File: src/rtl/gray_tracker.sv
// Gray-coded position tracker: converts samples to binary, classifies moves, and accumulates
// position. Define GRAY_TRACK_LAP_EN to add the Laps port and its lap counter.
module gray_tracker #(
  parameter int unsigned WIDTH     = 3,
  parameter int unsigned POS_WIDTH = 8
) (
  input  logic                 Clk,
  input  logic                 Reset,
  input  logic                 En,
  input  logic [WIDTH-1:0]     Gray,
  input  logic                 Clear,
  output logic [WIDTH-1:0]     Binary,
  output logic [POS_WIDTH-1:0] Position,
  output logic                 Dir,
  output logic                 Step,
`ifdef GRAY_TRACK_LAP_EN
  output logic [7:0]           Laps,
`endif
  output logic                 Error
);

  typedef enum logic [1:0] {StIdle, StTrack, StFault} state_e;

  state_e               state_q, state_d;
  logic [WIDTH-1:0]     prev_q, prev_d;
  logic [WIDTH-1:0]     binary_q, binary_d;
  logic [POS_WIDTH-1:0] position_q, position_d;
  logic                 dir_q, dir_d;
  logic                 step_q, step_d;
  logic [WIDTH-1:0]     bin;
  logic [WIDTH-1:0]     diff;
  logic                 is_fwd, is_bwd;
`ifdef GRAY_TRACK_LAP_EN
  logic [7:0]           laps_q, laps_d;
`endif

  // Each binary bit is the XOR of all Gray bits at or above it.
  for (genvar i = 0; i < WIDTH; i++) begin : g_conv
    assign bin[i] = ^(Gray >> i);
  end

  assign diff   = bin - prev_q;
  assign is_fwd = (diff == WIDTH'(1));
  assign is_bwd = (diff == {WIDTH{1'b1}});

  always_ff @(posedge Clk) begin
    if (Reset) begin
      state_q    <= StIdle;
      prev_q     <= '0;
      binary_q   <= '0;
      position_q <= '0;
      dir_q      <= 1'b0;
      step_q     <= 1'b0;
`ifdef GRAY_TRACK_LAP_EN
      laps_q     <= '0;
`endif
    end else begin
      state_q    <= state_d;
      prev_q     <= prev_d;
      binary_q   <= binary_d;
      position_q <= position_d;
      dir_q      <= dir_d;
      step_q     <= step_d;
`ifdef GRAY_TRACK_LAP_EN
      laps_q     <= laps_d;
`endif
    end
  end

  always_comb begin
    state_d    = state_q;
    prev_d     = prev_q;
    binary_d   = binary_q;
    position_d = position_q;
    dir_d      = dir_q;
    step_d     = 1'b0;
`ifdef GRAY_TRACK_LAP_EN
    laps_d     = laps_q;
`endif
    unique case (state_q)
      StIdle: begin
        if (En) begin
          prev_d   = bin;
          binary_d = bin;
          state_d  = StTrack;
        end
      end
      StTrack: begin
        if (En) begin
          binary_d = bin;
          if (is_fwd) begin
            position_d = position_q + POS_WIDTH'(1);
            dir_d      = 1'b1;
            step_d     = 1'b1;
            prev_d     = bin;
`ifdef GRAY_TRACK_LAP_EN
            if (prev_q == {WIDTH{1'b1}} && bin == '0) laps_d = laps_q + 8'd1;
`endif
          end else if (is_bwd) begin
            position_d = position_q - POS_WIDTH'(1);
            dir_d      = 1'b0;
            step_d     = 1'b1;
            prev_d     = bin;
`ifdef GRAY_TRACK_LAP_EN
            if (prev_q == '0 && bin == {WIDTH{1'b1}}) laps_d = laps_q - 8'd1;
`endif
          end else if (diff != '0) begin
            state_d = StFault;
          end
        end
      end
      StFault: begin
        // Clear wins over a simultaneous sample; that sample is dropped.
        if (Clear) begin
          state_d = StIdle;
        end else if (En) begin
          binary_d = bin;
        end
      end
      default: state_d = StIdle;
    endcase
  end

  always_comb begin
    Binary   = binary_q;
    Position = position_q;
    Dir      = dir_q;
    Step     = step_q;
    Error    = (state_q == StFault);
`ifdef GRAY_TRACK_LAP_EN
    Laps     = laps_q;
`endif
  end

endmodule
File: config.mk
export PLATFORM = ihp-sg13g2
export DESIGN_NAME = gray_tracker
export DESIGN_NICKNAME = d
export VERILOG_FILES = /design/src/rtl/gray_tracker.sv
export SDC_FILE = /design/constraint.sdc
export NUM_CORES = 1
export LEC_CHECK = 0
export ABC_AREA = 0
export ABC_CLOCK_PERIOD_IN_PS = 1450
export BUFFER_PORTS_ARGS = -buffer_cell sg13g2_buf_2
export CORE_MARGIN = 18
export CORE_UTILIZATION = 50
export CTS_CLUSTER_DIAMETER = 100
export DETAILED_ROUTE_END_ITERATION = 6
export PLACE_DENSITY = 0.71
export SLEW_MARGIN = 0
export SYNTH_ARGS = -nofsm -noshare
export SYNTH_HDL_FRONTEND = slang
export SYNTH_SLANG_ARGS = --single-unit
File: constraint.sdc
create_clock -name Clk -period 1.45 [get_ports Clk]
set_input_delay 0.145 -clock Clk [delete_from_list [all_inputs] [get_ports Clk]]
set_output_delay 0.145 -clock Clk [all_outputs]
set_load 0.02 [all_outputs]
File: ihp-sg13g2_excerpts/config.mk
# Some lines of ihp-sg13g2/config.mk
# The design's config.mk overrides what is set with ?=.
export DONT_USE_CELLS += \
sg13g2_lgcp_1 \
sg13g2_sighold \
sg13g2_slgcp_1 \
sg13g2_dfrbp_2
export MIN_ROUTING_LAYER    ?= Metal2
export MAX_ROUTING_LAYER    ?= Metal5
File: ihp-sg13g2_excerpts/tech.lef
# Some lines of ihp-sg13g2/lef/sg13g2_tech.lef
LAYER Metal2
  TYPE ROUTING ;
  DIRECTION VERTICAL ;
  PITCH 0.48 ;
  WIDTH 0.20 ;
END Metal2
LAYER Metal3
  TYPE ROUTING ;
  DIRECTION HORIZONTAL ;
  PITCH 0.42 ;
  WIDTH 0.20 ;
END Metal3
LAYER Metal4
  TYPE ROUTING ;
  DIRECTION VERTICAL ;
  PITCH 0.48 ;
  WIDTH 0.20 ;
END Metal4
LAYER Metal5
  TYPE ROUTING ;
  DIRECTION HORIZONTAL ;
  PITCH 0.42 ;
  WIDTH 0.20 ;
END Metal5
# Some lines of ihp-sg13g2/lef/sg13g2_stdcell.lef
SITE CoreSite
  CLASS CORE ;
  SIZE 0.48 BY 3.78 ;
END CoreSite
File: ihp-sg13g2_excerpts/setRC.tcl
# Some lines of ihp-sg13g2/setRC.tcl
# Resistance in kohm and capacitance in pF, per um of wire. Final timing uses extracted values instead.
set_layer_rc -layer Metal2 -resistance 2.53519E-03 -capacitance 1.69121E-04
set_layer_rc -layer Metal3 -resistance 1.54329E-03 -capacitance 1.82832E-04
set_layer_rc -layer Metal4 -resistance 6.31424E-04 -capacitance 1.66454E-04
set_layer_rc -layer Metal5 -resistance 6.84051E-04 -capacitance 8.57431E-05
set_wire_rc -signal -resistance 2.07259E-03 -capacitance 1.73072E-04
set_wire_rc -clock -resistance 2.48603E-03 -capacitance 1.44812E-04
File: ihp-sg13g2_excerpts/cells.lib
/* Excerpt of the cell library that the flow read, with its values unchanged. Cells: for some kinds
   of gate, the type with the most instances after synthesis of run 1. Some cells of the worst setup
   path after layout of run 1 are included. Delay tables are given for some arcs of that path, cut
   to the rows and columns near its slews and loads. Where several tables fit an arc's edges, the
   slowest sets its delay; tables that set no delay on this path are left out. Further tables are
   examples, with their first few index points only. Everything else is left out. */
/* ihp-sg13g2/lib/sg13g2_stdcell_typ_1p20V_25C.lib */
library (sg13g2_stdcell_typ_1p20V_25C) {
  delay_model : table_lookup;
  capacitive_load_unit (1,pf);
  leakage_power_unit : "1pW";
  time_unit : "1ns";
  voltage_unit : "1V";
  input_threshold_pct_fall : 50;
  input_threshold_pct_rise : 50;
  nom_temperature : 25;
  nom_voltage : 1.2;
  output_threshold_pct_fall : 50;
  output_threshold_pct_rise : 50;
  slew_lower_threshold_pct_fall : 20;
  slew_lower_threshold_pct_rise : 20;
  slew_upper_threshold_pct_fall : 80;
  slew_upper_threshold_pct_rise : 80;
  operating_conditions (sg13g2_stdcell_typ_1p20V_25C) {
    process : 1;
    temperature : 25;
    voltage : 1.2;
  }
  lu_table_template (TIMING_DELAY_7x7ds1) {
    variable_1 : input_net_transition;
    variable_2 : total_output_net_capacitance;
  }
  power_lut_template (passive_POWER_7x1ds1) {
    variable_1 : input_transition_time;
  }
  cell (sg13g2_a21o_1) {
    area : 12.7008;
    pin (X) {
      direction : "output";
      function : "((A1*A2)+B1)";
      timing () {
        related_pin : "A2";
        timing_sense : positive_unate;
        timing_type : combinational;
        when : "!B1";
        cell_fall (TIMING_DELAY_7x7ds1) {
          index_1 ("0.0186, 0.0966");
          index_2 ("0.001, 0.0234");
          values ( \
            "0.100553, 0.165033", \
            "0.131804, 0.196942" \
          );
        }
      }
    }
    pin (A1) {
      direction : "input";
      capacitance : 0.00271758;
    }
    pin (A2) {
      direction : "input";
      capacitance : 0.00280734;
    }
    pin (B1) {
      direction : "input";
      capacitance : 0.00263163;
    }
  }
  cell (sg13g2_a21oi_1) {
    area : 9.072;
    cell_leakage_power : 114.477;
    pin (Y) {
      direction : "output";
      function : "!((A1*A2)+B1)";
    }
    pin (A1) {
      direction : "input";
      capacitance : 0.00301392;
    }
    pin (A2) {
      direction : "input";
      capacitance : 0.00304949;
    }
    pin (B1) {
      direction : "input";
      capacitance : 0.00287829;
    }
  }
  cell (sg13g2_buf_1) {
    area : 7.2576;
    pin (X) {
      direction : "output";
      function : "A";
      timing () {
        related_pin : "A";
        timing_sense : positive_unate;
        timing_type : combinational;
        cell_fall (TIMING_DELAY_7x7ds1) {
          index_1 ("0.0186, 0.0966, 0.174");
          index_2 ("0.001, 0.0234");
          values ( \
            "0.0526983, 0.107891", \
            "0.0854813, 0.142136", \
            "0.105421, 0.163464" \
          );
        }
      }
    }
    pin (A) {
      direction : "input";
      capacitance : 0.00226339;
    }
  }
  cell (sg13g2_dfrbpq_1) {
    area : 48.9888;
    cell_leakage_power : 510.516;
    pin (Q) {
      direction : "output";
      function : "IQ";
      timing () {
        related_pin : "CLK";
        timing_sense : non_unate;
        timing_type : rising_edge;
        cell_fall (TIMING_DELAY_7x7ds1) {
          index_1 ("0.0186, 0.0966, 0.174");
          index_2 ("0.0234, 0.039");
          values ( \
            "0.209118, 0.243731", \
            "0.246853, 0.281603", \
            "0.272107, 0.306819" \
          );
        }
      }
    }
    pin (CLK) {
      direction : "input";
      capacitance : 0.00276968;
      internal_power () {
        rise_power (passive_POWER_7x1ds1) {
          index_1 ("0.0186, 0.0966, 0.174");
          values ( \
            "0.0110468, 0.0106605, 0.0106869" \
          );
        }
      }
    }
    pin (D) {
      direction : "input";
      capacitance : 0.00141962;
    }
    pin (RESET_B) {
      direction : "input";
      capacitance : 0.00508666;
    }
    ff (IQ,IQN) {
      clear : "RESET_B'";
      clocked_on : "CLK";
      next_state : "D";
    }
  }
  cell (sg13g2_mux2_1) {
    area : 18.144;
    cell_leakage_power : 246.339;
    pin (X) {
      direction : "output";
      function : "(!S*A0)+(S*A1)";
      timing () {
        related_pin : "S";
        timing_sense : negative_unate;
        timing_type : combinational;
        when : "(A0 * !A1)";
        cell_fall (TIMING_DELAY_7x7ds1) {
          index_1 ("0.0966, 0.174, 0.3294");
          index_2 ("0.001, 0.0234, 0.039");
          values ( \
            "0.171992, 0.237997, 0.274246", \
            "0.193266, 0.259153, 0.295551", \
            "0.223782, 0.289763, 0.326061" \
          );
        }
      }
    }
    pin (A0) {
      direction : "input";
      capacitance : 0.00278055;
    }
    pin (A1) {
      direction : "input";
      capacitance : 0.00288461;
    }
    pin (S) {
      direction : "input";
      capacitance : 0.00505031;
    }
  }
  cell (sg13g2_nor2_1) {
    area : 7.2576;
    cell_leakage_power : 82.9235;
    pin (Y) {
      direction : "output";
      function : "!(A+B)";
    }
    pin (A) {
      direction : "input";
      capacitance : 0.00304068;
    }
    pin (B) {
      direction : "input";
      capacitance : 0.00291906;
    }
  }
}
Cells and area after synthesis of run 1, for the excerpt's cell types
- instances and area (library cell ; number ; total area (sq um)):
    nor2_1 ; 21 ; 152.4
    dfrbpq_1 ; 18 ; 881.8
    a21oi_1 ; 17 ; 154.2
    mux2_1 ; 10 ; 181.4
    a21o_1 ; 5 ; 63.5
    buf_1 ; 3 ; 21.8
    types not in the excerpt (29) ; 108 ; 1240.9
    total ; 182 ; 2696.1

Cell delays on the worst setup path of the routed design of run 1
With extracted wires. A load is pins plus wire; the timer also models wire resistance, so a delay can differ from the table's value at that load.
- path type: register to register
- clock arrival at the launching flip-flop: 0.1826 ns
- arc by arc (library cell ; pins ; edge in and out ; input wire delay (ns) ; input slew (ns) ; output load (pF) ; arc delay (ns)):
    dfrbpq_1 ; CLK->Q ; rise->fall ; 0.0000 ; 0.0374 ; 0.0271 ; 0.2261
    buf_2 ; A->X ; fall->fall ; 0.0006 ; 0.0888 ; 0.0223 ; 0.1227
    nand2b_1 ; A_N->Y ; fall->fall ; 0.0003 ; 0.0473 ; 0.0067 ; 0.0989
    a21oi_1 ; B1->Y ; fall->rise ; 0.0001 ; 0.0565 ; 0.0117 ; 0.1229
    a21oi_2 ; A1->Y ; rise->fall ; 0.0001 ; 0.1222 ; 0.0337 ; 0.1535
    buf_1 ; A->X ; fall->fall ; 0.0006 ; 0.1256 ; 0.0056 ; 0.1046
    a21o_1 ; A2->X ; fall->fall ; 0.0001 ; 0.0301 ; 0.0052 ; 0.1174
    a21oi_1 ; A1->Y ; fall->rise ; 0.0000 ; 0.0336 ; 0.0088 ; 0.0984
    mux2_1 ; S->X ; rise->fall ; 0.0001 ; 0.1017 ; 0.0032 ; 0.1798
- arrival time: 1.4088 ns
- data required time: 1.5214 ns
- slack: 0.1126 ns

==> flow_summary.ini, run 1 <==
[run_status]
outcome = finished clean

[place]
place_congestion = 0.486
dpl.hpwl_um = 3640
dpl.cell_count = 221
io_buffers = 20

[timing]
period_minus_slack_ps = 1340
max_freq_mhz = 748
rsz0062_at_grt = no
max-slew-margin-rel_pct = 93.3
holdWs_ps = 97.2
setup_tns_ps = 0
fin_worst_skew_ps = 2.22
hold_viol = 0
post-route-period-util_pct = 92.2
setup_viol = 0
worst_pin_slew_ps = 168
drv_fanout = 0
drv_slew = 0

[worst_setup_path]
startpoint_type = register
slowest_stage = dfrbpq_1
reg2reg_slack_ps = 110
crit_chain = buf_2, nand2b_1, a21oi_1, a21oi_2, buf_1, a21o_1, a21oi_1, mux2_1
r2r-start = prev_q[2]
r2r_end = Position[2]
cp-end-kind = register
arrival_ps = 1410
path_class = register to register
path_common_cell = a21oi_1
cpPeakStageDelay_ps = 230
worstPathRequired_ps = 1520
path_buf_inv = 2
reg2regPathDepth = 8
path_max_fanout = 8
crit_family = compound AO/OA/AOI/OAI gates

[clock_network]
cts_max_level = 2
numCtsBuffers = 5
cts_tree = done
clock_latency_ps = 180
clkTransAtPathRegs_ps = 40
cts_buffer_depth = 2
cts_sinks = 18
cts-root-buf = buf_4

[yosys]
seq_area_frac_synth_pct = 32.7
synth_top_area_share_pct = 32.7
ys_top_cells_by_count = nor2_1 (21), dfrbpq_1 (18), a21oi_1 (17)
syn_area_um2 = 2700
synth_top_area_cell = dfrbpq_1
synth.most_common_cell = nor2_1
synth_area_leaders = dfrbpq_1 (33%), mux2_1 (6.7%), a21oi_1 (5.7%), nor2_1 (5.7%), nor2b_1 (4.7%)
ys_types = 35
yosys_register_bits = 18
synth_warnings = 1
synth_area_per_cell_um2 = 14.8
synthFlopType = dfrbpq_1
synthCells = 182

[route]
avgRoutedWirePerCell_um = 19.9
drt-total-wl_um = 4610
drtIter0Drc = 72
dr.pass1.iters = 4
antenna_left = 0
dr_total_vias = 1344
wl_metal4_um = 126
drc = 0
route.metal3.wl_um = 2030
metal2Wirelength_um = 2450
vias_per_cell = 5.79

[pwr]
pwr-share-clk_pct = 19.6
leakagePower_nw = 150
p_sw_share_pct = 22.8
power-per-cell-area_nw_per_um2 = 417
p_seq_share_pct = 58.7
p_comb_share_pct = 21.7
intPower_mw = 0.967
switchingPower_mw = 0.285
ir_worst_vdd_uv = 3900

[layout]
syn_to_final_growth_pct = 11.3
drive_gt1_share_pct = 20.3
nNetsFinal = 239
fin_cells = 232
num-fill-cells = 319
antenna_cells = 0

[worst_hold_path]
hold_class = primary input to register
whs_endpoint = Dir
hold_start = Reset
hold_depth = 2

[global_route]
grt_antenna_before_repair = 0
grt_pass1_wl_um = 7930
grt_pass1_vias = 1348
overflow = 0
grtUsageTotal_pct = 5.77
grt_max_degree = 9

[die]
die_y_um = 109
tap_cells = 0
num_rows = 19
io_pins = 21
core_area_um2 = 5240
die_width_um = 109
dieArea_um2 = 12000
start_util_pct = 51.5

[run]
max-cap-violations = 0
## through the flow
stage / area [um^2] / util [%] / setup WS, ps / power (mW)
final: 3000 / 57.3 / 113 / 1.25
after global routing: 3000 / 57.3 / 17.7 / 1.31
after CTS: 2960 / 56.5 / 50.4 / 1.25
after detailed placement: 2880 / 54.9 / 63.3 / 1.00
after global placement: 2880 / 54.9 / 129 / 0.994
after floorplan: 2820 / - / 297 / 0.971
## state kept, by name, indices dropped and copies added (netlist names)
signal / count
Position: 8
Step: 1
prev_q: 3
Binary: 3
Dir: 1
state_q: 2
## layout make-up
class                           count  area, um^2  area share [%]
Timing Repair Buffer               37         330            11.0
Multi-Input combinational cell    150        1560            52.1
Clock inverter                      2        10.9           0.363
Tie cell                           18         131            4.35
Clock buffer                        5        72.6            2.42
Inverter                            2        10.9           0.363
Sequential cell                    18         884            29.4
## routing by layer
layer	vias to the layer above	GRT usage [%]	part of all wire, %
Metal2	596	14.9	53
Metal1	721	-	-
Metal4	0	0	2.7
Metal5	-	0	0
Metal3	27	8.97	44
## cells in the final DEF (no fill, tap or decap), drive strengths merged, types with 2 or more instances in the layout
| cell | count |
|---|---|
| buf | 42 |
| nor2 | 23 |
| a21oi | 22 |
| tiehi | 18 |
| dfrbpq | 18 |
| nor2b | 17 |
| mux2 | 10 |
| nand2 | 10 |
| o21ai | 9 |
| nand3 | 7 |
| or2 | 7 |
| nand2b | 7 |
| nor3 | 6 |
| and2 | 5 |
| a21o | 5 |
| inv | 4 |
| xor2 | 3 |
| xnor2 | 3 |
| a22oi | 3 |
| nand4 | 3 |
| or3 | 2 |
| nand3b | 2 |
| and3 | 2 |
## worst max path at each step
| stage | start | endpoint | slack [ps] | cells past startpoint |
|---|---|---|---|---|
| 3_3_place_gp | Gray[2] | Position[6] | 130 | 8 |
| 2_1_floorplan | Position[2] | Position[7] | 300 | 6 |
| 5_1_grt | prev_q[0] | Position[5] | 20 | 7 |
| 6_report | prev_q[2] | Position[2] | 110 | 8 |
| 4_1_cts | prev_q[2] | Position[4] | 50 | 7 |
| 3_5_place_dp | prev_q[2] | Position[4] | 60 | 7 |
## kinds of logic (layout without fill, tap and decap cells)
group	count (synthesis)	count (layout)	share of synthesized area (%)
multiplexers	10	10	6.73
XOR/XNOR	6	6	3.23
other	1	18	0.269
AND/OR/NAND/NOR	94	94	32.2
AO/OA/AOI/OAI	40	40	15.5
flip-flops	18	18	32.7
buffers and inverters	13	46	9.29
## power by group through the flow
stage,Clock (mW),Sequential [mW],Combinational [mW]
3_3_place_gp,0,0.740,0.254
4_1_cts,0.256,0.733,0.264
5_1_grt,0.275,0.738,0.302
2_1_floorplan,0,0.744,0.227
6_report,0.246,0.735,0.272
3_5_place_dp,0,0.741,0.262
## repair_timing
action                                 CTS  global route
resized for setup                        0             4
hold buffers                             0             0
setup endpoints to repair                0             6
endpoints found under the hold margin    0             0
setup buffers                            0             4
Power figures use the tool's default switching activity.
==> run 2: changes to the inputs <==
Settings changed: CTS_BUF_LIST from default to sg13g2_buf_8.
==> flow_summary.ini, run 2 (synthesis results as in run 1) <==
[layout]
antenna_cells = 0
final_common_cell = buf_2
num-fill-cells = 315
drive_gt1_share_pct = 19.8
final_cell_mix = buf_2 (24), nor2_1 (21), tiehi (18)
multiInputGateArea_um2 = 1560
syn_to_final_growth_pct = 13.0
largest_reg_flops = 8
nNetsFinal = 239
fin_util_pct = 58.1
final_area_um2 = 3050
regArea_um2 = 884

[timing]
post-route-period-util_pct = 93.5
setup_viol = 0
setup_tns_ps = 0
drv_slew = 0
hold_viol = 0
drv_fanout = 0
holdWs_ps = 145
max_freq_mhz = 738
fin_worst_skew_ps = 1.96
worst_slack_ps = 94.1
period_minus_slack_ps = 1360
max-slew-margin-rel_pct = 93.1
worst_pin_slew_ps = 173

[pwr]
power-per-cell-area_nw_per_um2 = 460
leakagePower_nw = 149
ir_worst_vdd_uv = 4500

[clock_network]
cts-root-buf = buf_8
numCtsBuffers = 5
clkTransAtPathRegs_ps = 30
cts_sinks = 18
cts_max_level = 2
postCtsHoldBufs = 0
clock_latency_ps = 140
cts_buffer_depth = 2
cts_tree = done

[global_route]
grtUsageTotal_pct = 5.80
grt_pass1_wl_um = 7930
grt_pass1_vias = 1351
overflow = 0
grt_antenna_before_repair = 0
grt_max_degree = 9

[die]
die_width_um = 109
core_area_um2 = 5240
die_y_um = 109
tap_cells = 0
io_pins = 21
num_rows = 19
start_util_pct = 51.5
dieArea_um2 = 12000

[route]
dr_total_vias = 1334
vias_per_cell = 5.75
dr.pass1.iters = 4
drc = 0
drt-total-wl_um = 4660
drtIter0Drc = 74
antenna_left = 0
avgRoutedWirePerCell_um = 20.1

[place]
placed_area_um2 = 2880
place_ws_ps = 63.3
place_congestion = 0.486
io_buffers = 20
dpl.hpwl_um = 3640

[run]
max-cap-violations = 0

[worst_setup_path]
cpPeakStageDelay_ps = 220
cp-end-kind = register
worstPathRequired_ps = 1470
arrival_ps = 1380
path_class = register to register
startpoint_type = register
slowest_stage = dfrbpq_1
crit_chain = buf_1, nand2b_1, a21oi_1, a21oi_2, buf_1, a21o_1, a21oi_1, mux2_1
path_max_fanout = 8

[run_status]
outcome = finished clean

[worst_hold_path]
hold_class = primary input to register
==> run 2: power breakdown <==
group	total, mW	switching [mW]	internal (mW)
Clock	0.393	0.135	0.258
Sequential	0.737	0.0232	0.714
Combinational	0.272	0.148	0.124
==> run 2: path summary, 6_finish.rpt <==
kind	startpoint	to	slack, ps	cells after the start
hold reg to reg	Binary[1]	Binary[1]	300	2
setup / recovery	prev_q[2]	Position[2]	90	8
hold / removal	Reset	Dir	150	2
setup reg to reg	prev_q[2]	Position[2]	90	8
==> run 2: worst max-delay path, delay by kind of cell (launching register included) <==
kind | cells | cell delay (ps)
DFF | 1 | 220
AOI/OAI and AO/OA | 4 | 490
and+or+nand+nor | 1 | 110
buffers and inverters | 2 | 240
muxes | 1 | 180
==> run 2: repair_timing <==
item                       4_1_cts  5_1_grt
setup endpoints to repair        0        6
resized for setup                0        3
setup buffers                    0        4
==> run 2: area by class of cell <==
type	instances	share of cell area, %
clock buffers	5	3.87
clock inverters	2	0.357
inverters	2	0.357
multi-input cells	150	51.3
flip-flops and latches	18	29.0
tie cells	18	4.29
repair buffers	37	10.8
==> run 2: per-layer routing <==
| metal | vias to the layer above | wire [um] | GRT usage (%) |
|---|---|---|---|
| Metal5 | - | 0 | 0 |
| Metal4 | 0 | 74 | 0 |
| Metal3 | 15 | 2050 | 9.18 |
| Metal2 | 598 | 2530 | 14.8 |
| Metal1 | 721 | - | - |
==> run 2: metrics by stage <==
step / cells / power, mW
after floorplan: 199 / 0.971
after global placement: 221 / 0.994
after detailed placement: 221 / 1.00
after CTS: 228 / 1.40
after global routing: 232 / 1.46
final: 232 / 1.40
==> run 3: changes to the inputs <==
Settings changed: BUFFER_PORTS_ARGS -buffer_cell sg13g2_buf_2 to default, CAP_MARGIN from default to 20, DONT_BUFFER_PORTS from default to 1, MAX_ROUTING_LAYER from default to Metal4, PLACE_DENSITY 0.71 to 0.66.
==> flow_summary.ini, run 3 (synthesis results as in run 1) <==
[worst_setup_path]
path_max_fanout = 8
path_common_cell = buf_2
cp-end-kind = register
crit_chain = buf_2, xor2_1, nand3_1, nand3b_1, nand2_2, buf_2, nor3_2, mux2_1
arrival_ps = 1360
path_class = register to register
reg2reg_slack_ps = 110
crit_family = simple AND/OR/NAND/NOR gates
slowest_stage = dfrbpq_1
startpoint_type = register
cpPeakStageDelay_ps = 260
worstPathRequired_ps = 1470
path_buf_inv = 2

[timing]
drv_slew = 0
hold_viol = 0
max_freq_mhz = 748
max-slew-margin-rel_pct = 89.2
rsz0062_at_grt = no
post-route-period-util_pct = 92.2
worst_pin_slew_ps = 272
fin_worst_skew_ps = 2.32
drv_fanout = 0
setup_viol = 0
setup_tns_ps = 0
period_minus_slack_ps = 1340
holdWs_ps = 58.0

[pwr]
ir_worst_vdd_uv = 3750
total_power_mw = 1.36
leakagePower_nw = 162
power-per-cell-area_nw_per_um2 = 482

[die]
start_util_pct = 51.5
die_width_um = 109
num_rows = 19
core_area_um2 = 5240
die_y_um = 109
dieArea_um2 = 12000
io_pins = 21
tap_cells = 0

[run]
max-cap-violations = 0

[clock_network]
cts_tree = done
clkTransAtPathRegs_ps = 30
cts-root-buf = buf_8
cts_buffer_depth = 2
cts_max_level = 2
numCtsBuffers = 5
cts_sinks = 18
clock_latency_ps = 140

[route]
antenna_left = 0
dr_total_vias = 1282
drtIter0Drc = 133
avgRoutedWirePerCell_um = 21.5
drt-total-wl_um = 4500
drc = 0
vias_per_cell = 6.13
dr.pass1.iters = 4

[layout]
num-fill-cells = 309
drive_gt1_share_pct = 9.57
antenna_cells = 0
syn_to_final_growth_pct = 4.37
final_common_cell = nor2_1
final_cell_mix = nor2_1 (21), dfrbpq_1 (18), tiehi (18)
nNetsFinal = 216
largest_reg_flops = 8

[global_route]
overflow = 0
grt_antenna_before_repair = 0
grtUsageTotal_pct = 7.68
grt_max_degree = 26
grt_pass1_vias = 1239
grt_pass1_wl_um = 7500

[place]
io_buffers = 0
place_congestion = 0.586
dpl.hpwl_um = 3510

[worst_hold_path]
hold_class = primary input to register

[run_status]
outcome = finished clean
[run 3: worst paths after layout]
| check | startpoint | endpoint | depth (start not counted) |
|---|---|---|---|
| hold reg to reg | prev_q[0] | prev_q[0] | 2 |
| hold / removal | Reset | Binary[2] | 1 |
| setup reg to reg | prev_q[1] | Position[1] | 8 |
| setup / recovery | prev_q[1] | Position[1] | 8 |
[run 3: what timing repair did]
item                       in CTS  in global routing
hold buffers                    0                  0
setup endpoints to repair       0                  2
resized for setup               0                  0
setup buffers                   0                  4
[run 3: through the flow]
stage               area, um^2  cells  utilization, %  worst slack, ps
floorplan                 2820    199               -              297
global placement          2650    198            50.7              139
finish                    2810    209            53.7              113
CTS                       2780    205            53.1             96.9
global route              2810    209            53.7             12.8
detailed placement        2650    198            50.7              103
[run 3: per-layer routing]
metal,wire length (um),track usage [%]
Metal5,0,-
Metal4,184,0.121
Metal3,1980,8.53
Metal2,2330,14.1
[run 3: where the power goes]
part           internal [mW]  switching (mW)
Combinational          0.101           0.120
Clock                  0.258           0.136
Sequential             0.713          0.0294
Total                   1.07           0.285
[run 3: layout make-up]
cell class | count | area [um^2] | area share [%]
clock buffers | 5 | 118 | 4.19
clock inverters | 2 | 10.9 | 0.387
inverters | 2 | 10.9 | 0.387
multi-input cells | 150 | 1560 | 55.3
flip-flops and latches | 18 | 882 | 31.3
tie cells | 18 | 131 | 4.64
repair buffers | 14 | 105 | 3.74
[run 3: worst register-to-register path, stage delays in order (launching register included)]
cell	delay, ps
dfrbpq_1	260
buf_2	140
xor2_1	130
nand3_1	100
nand3b_1	90
nand2_2	100
buf_2	110
nor3_2	110
mux2_1	180
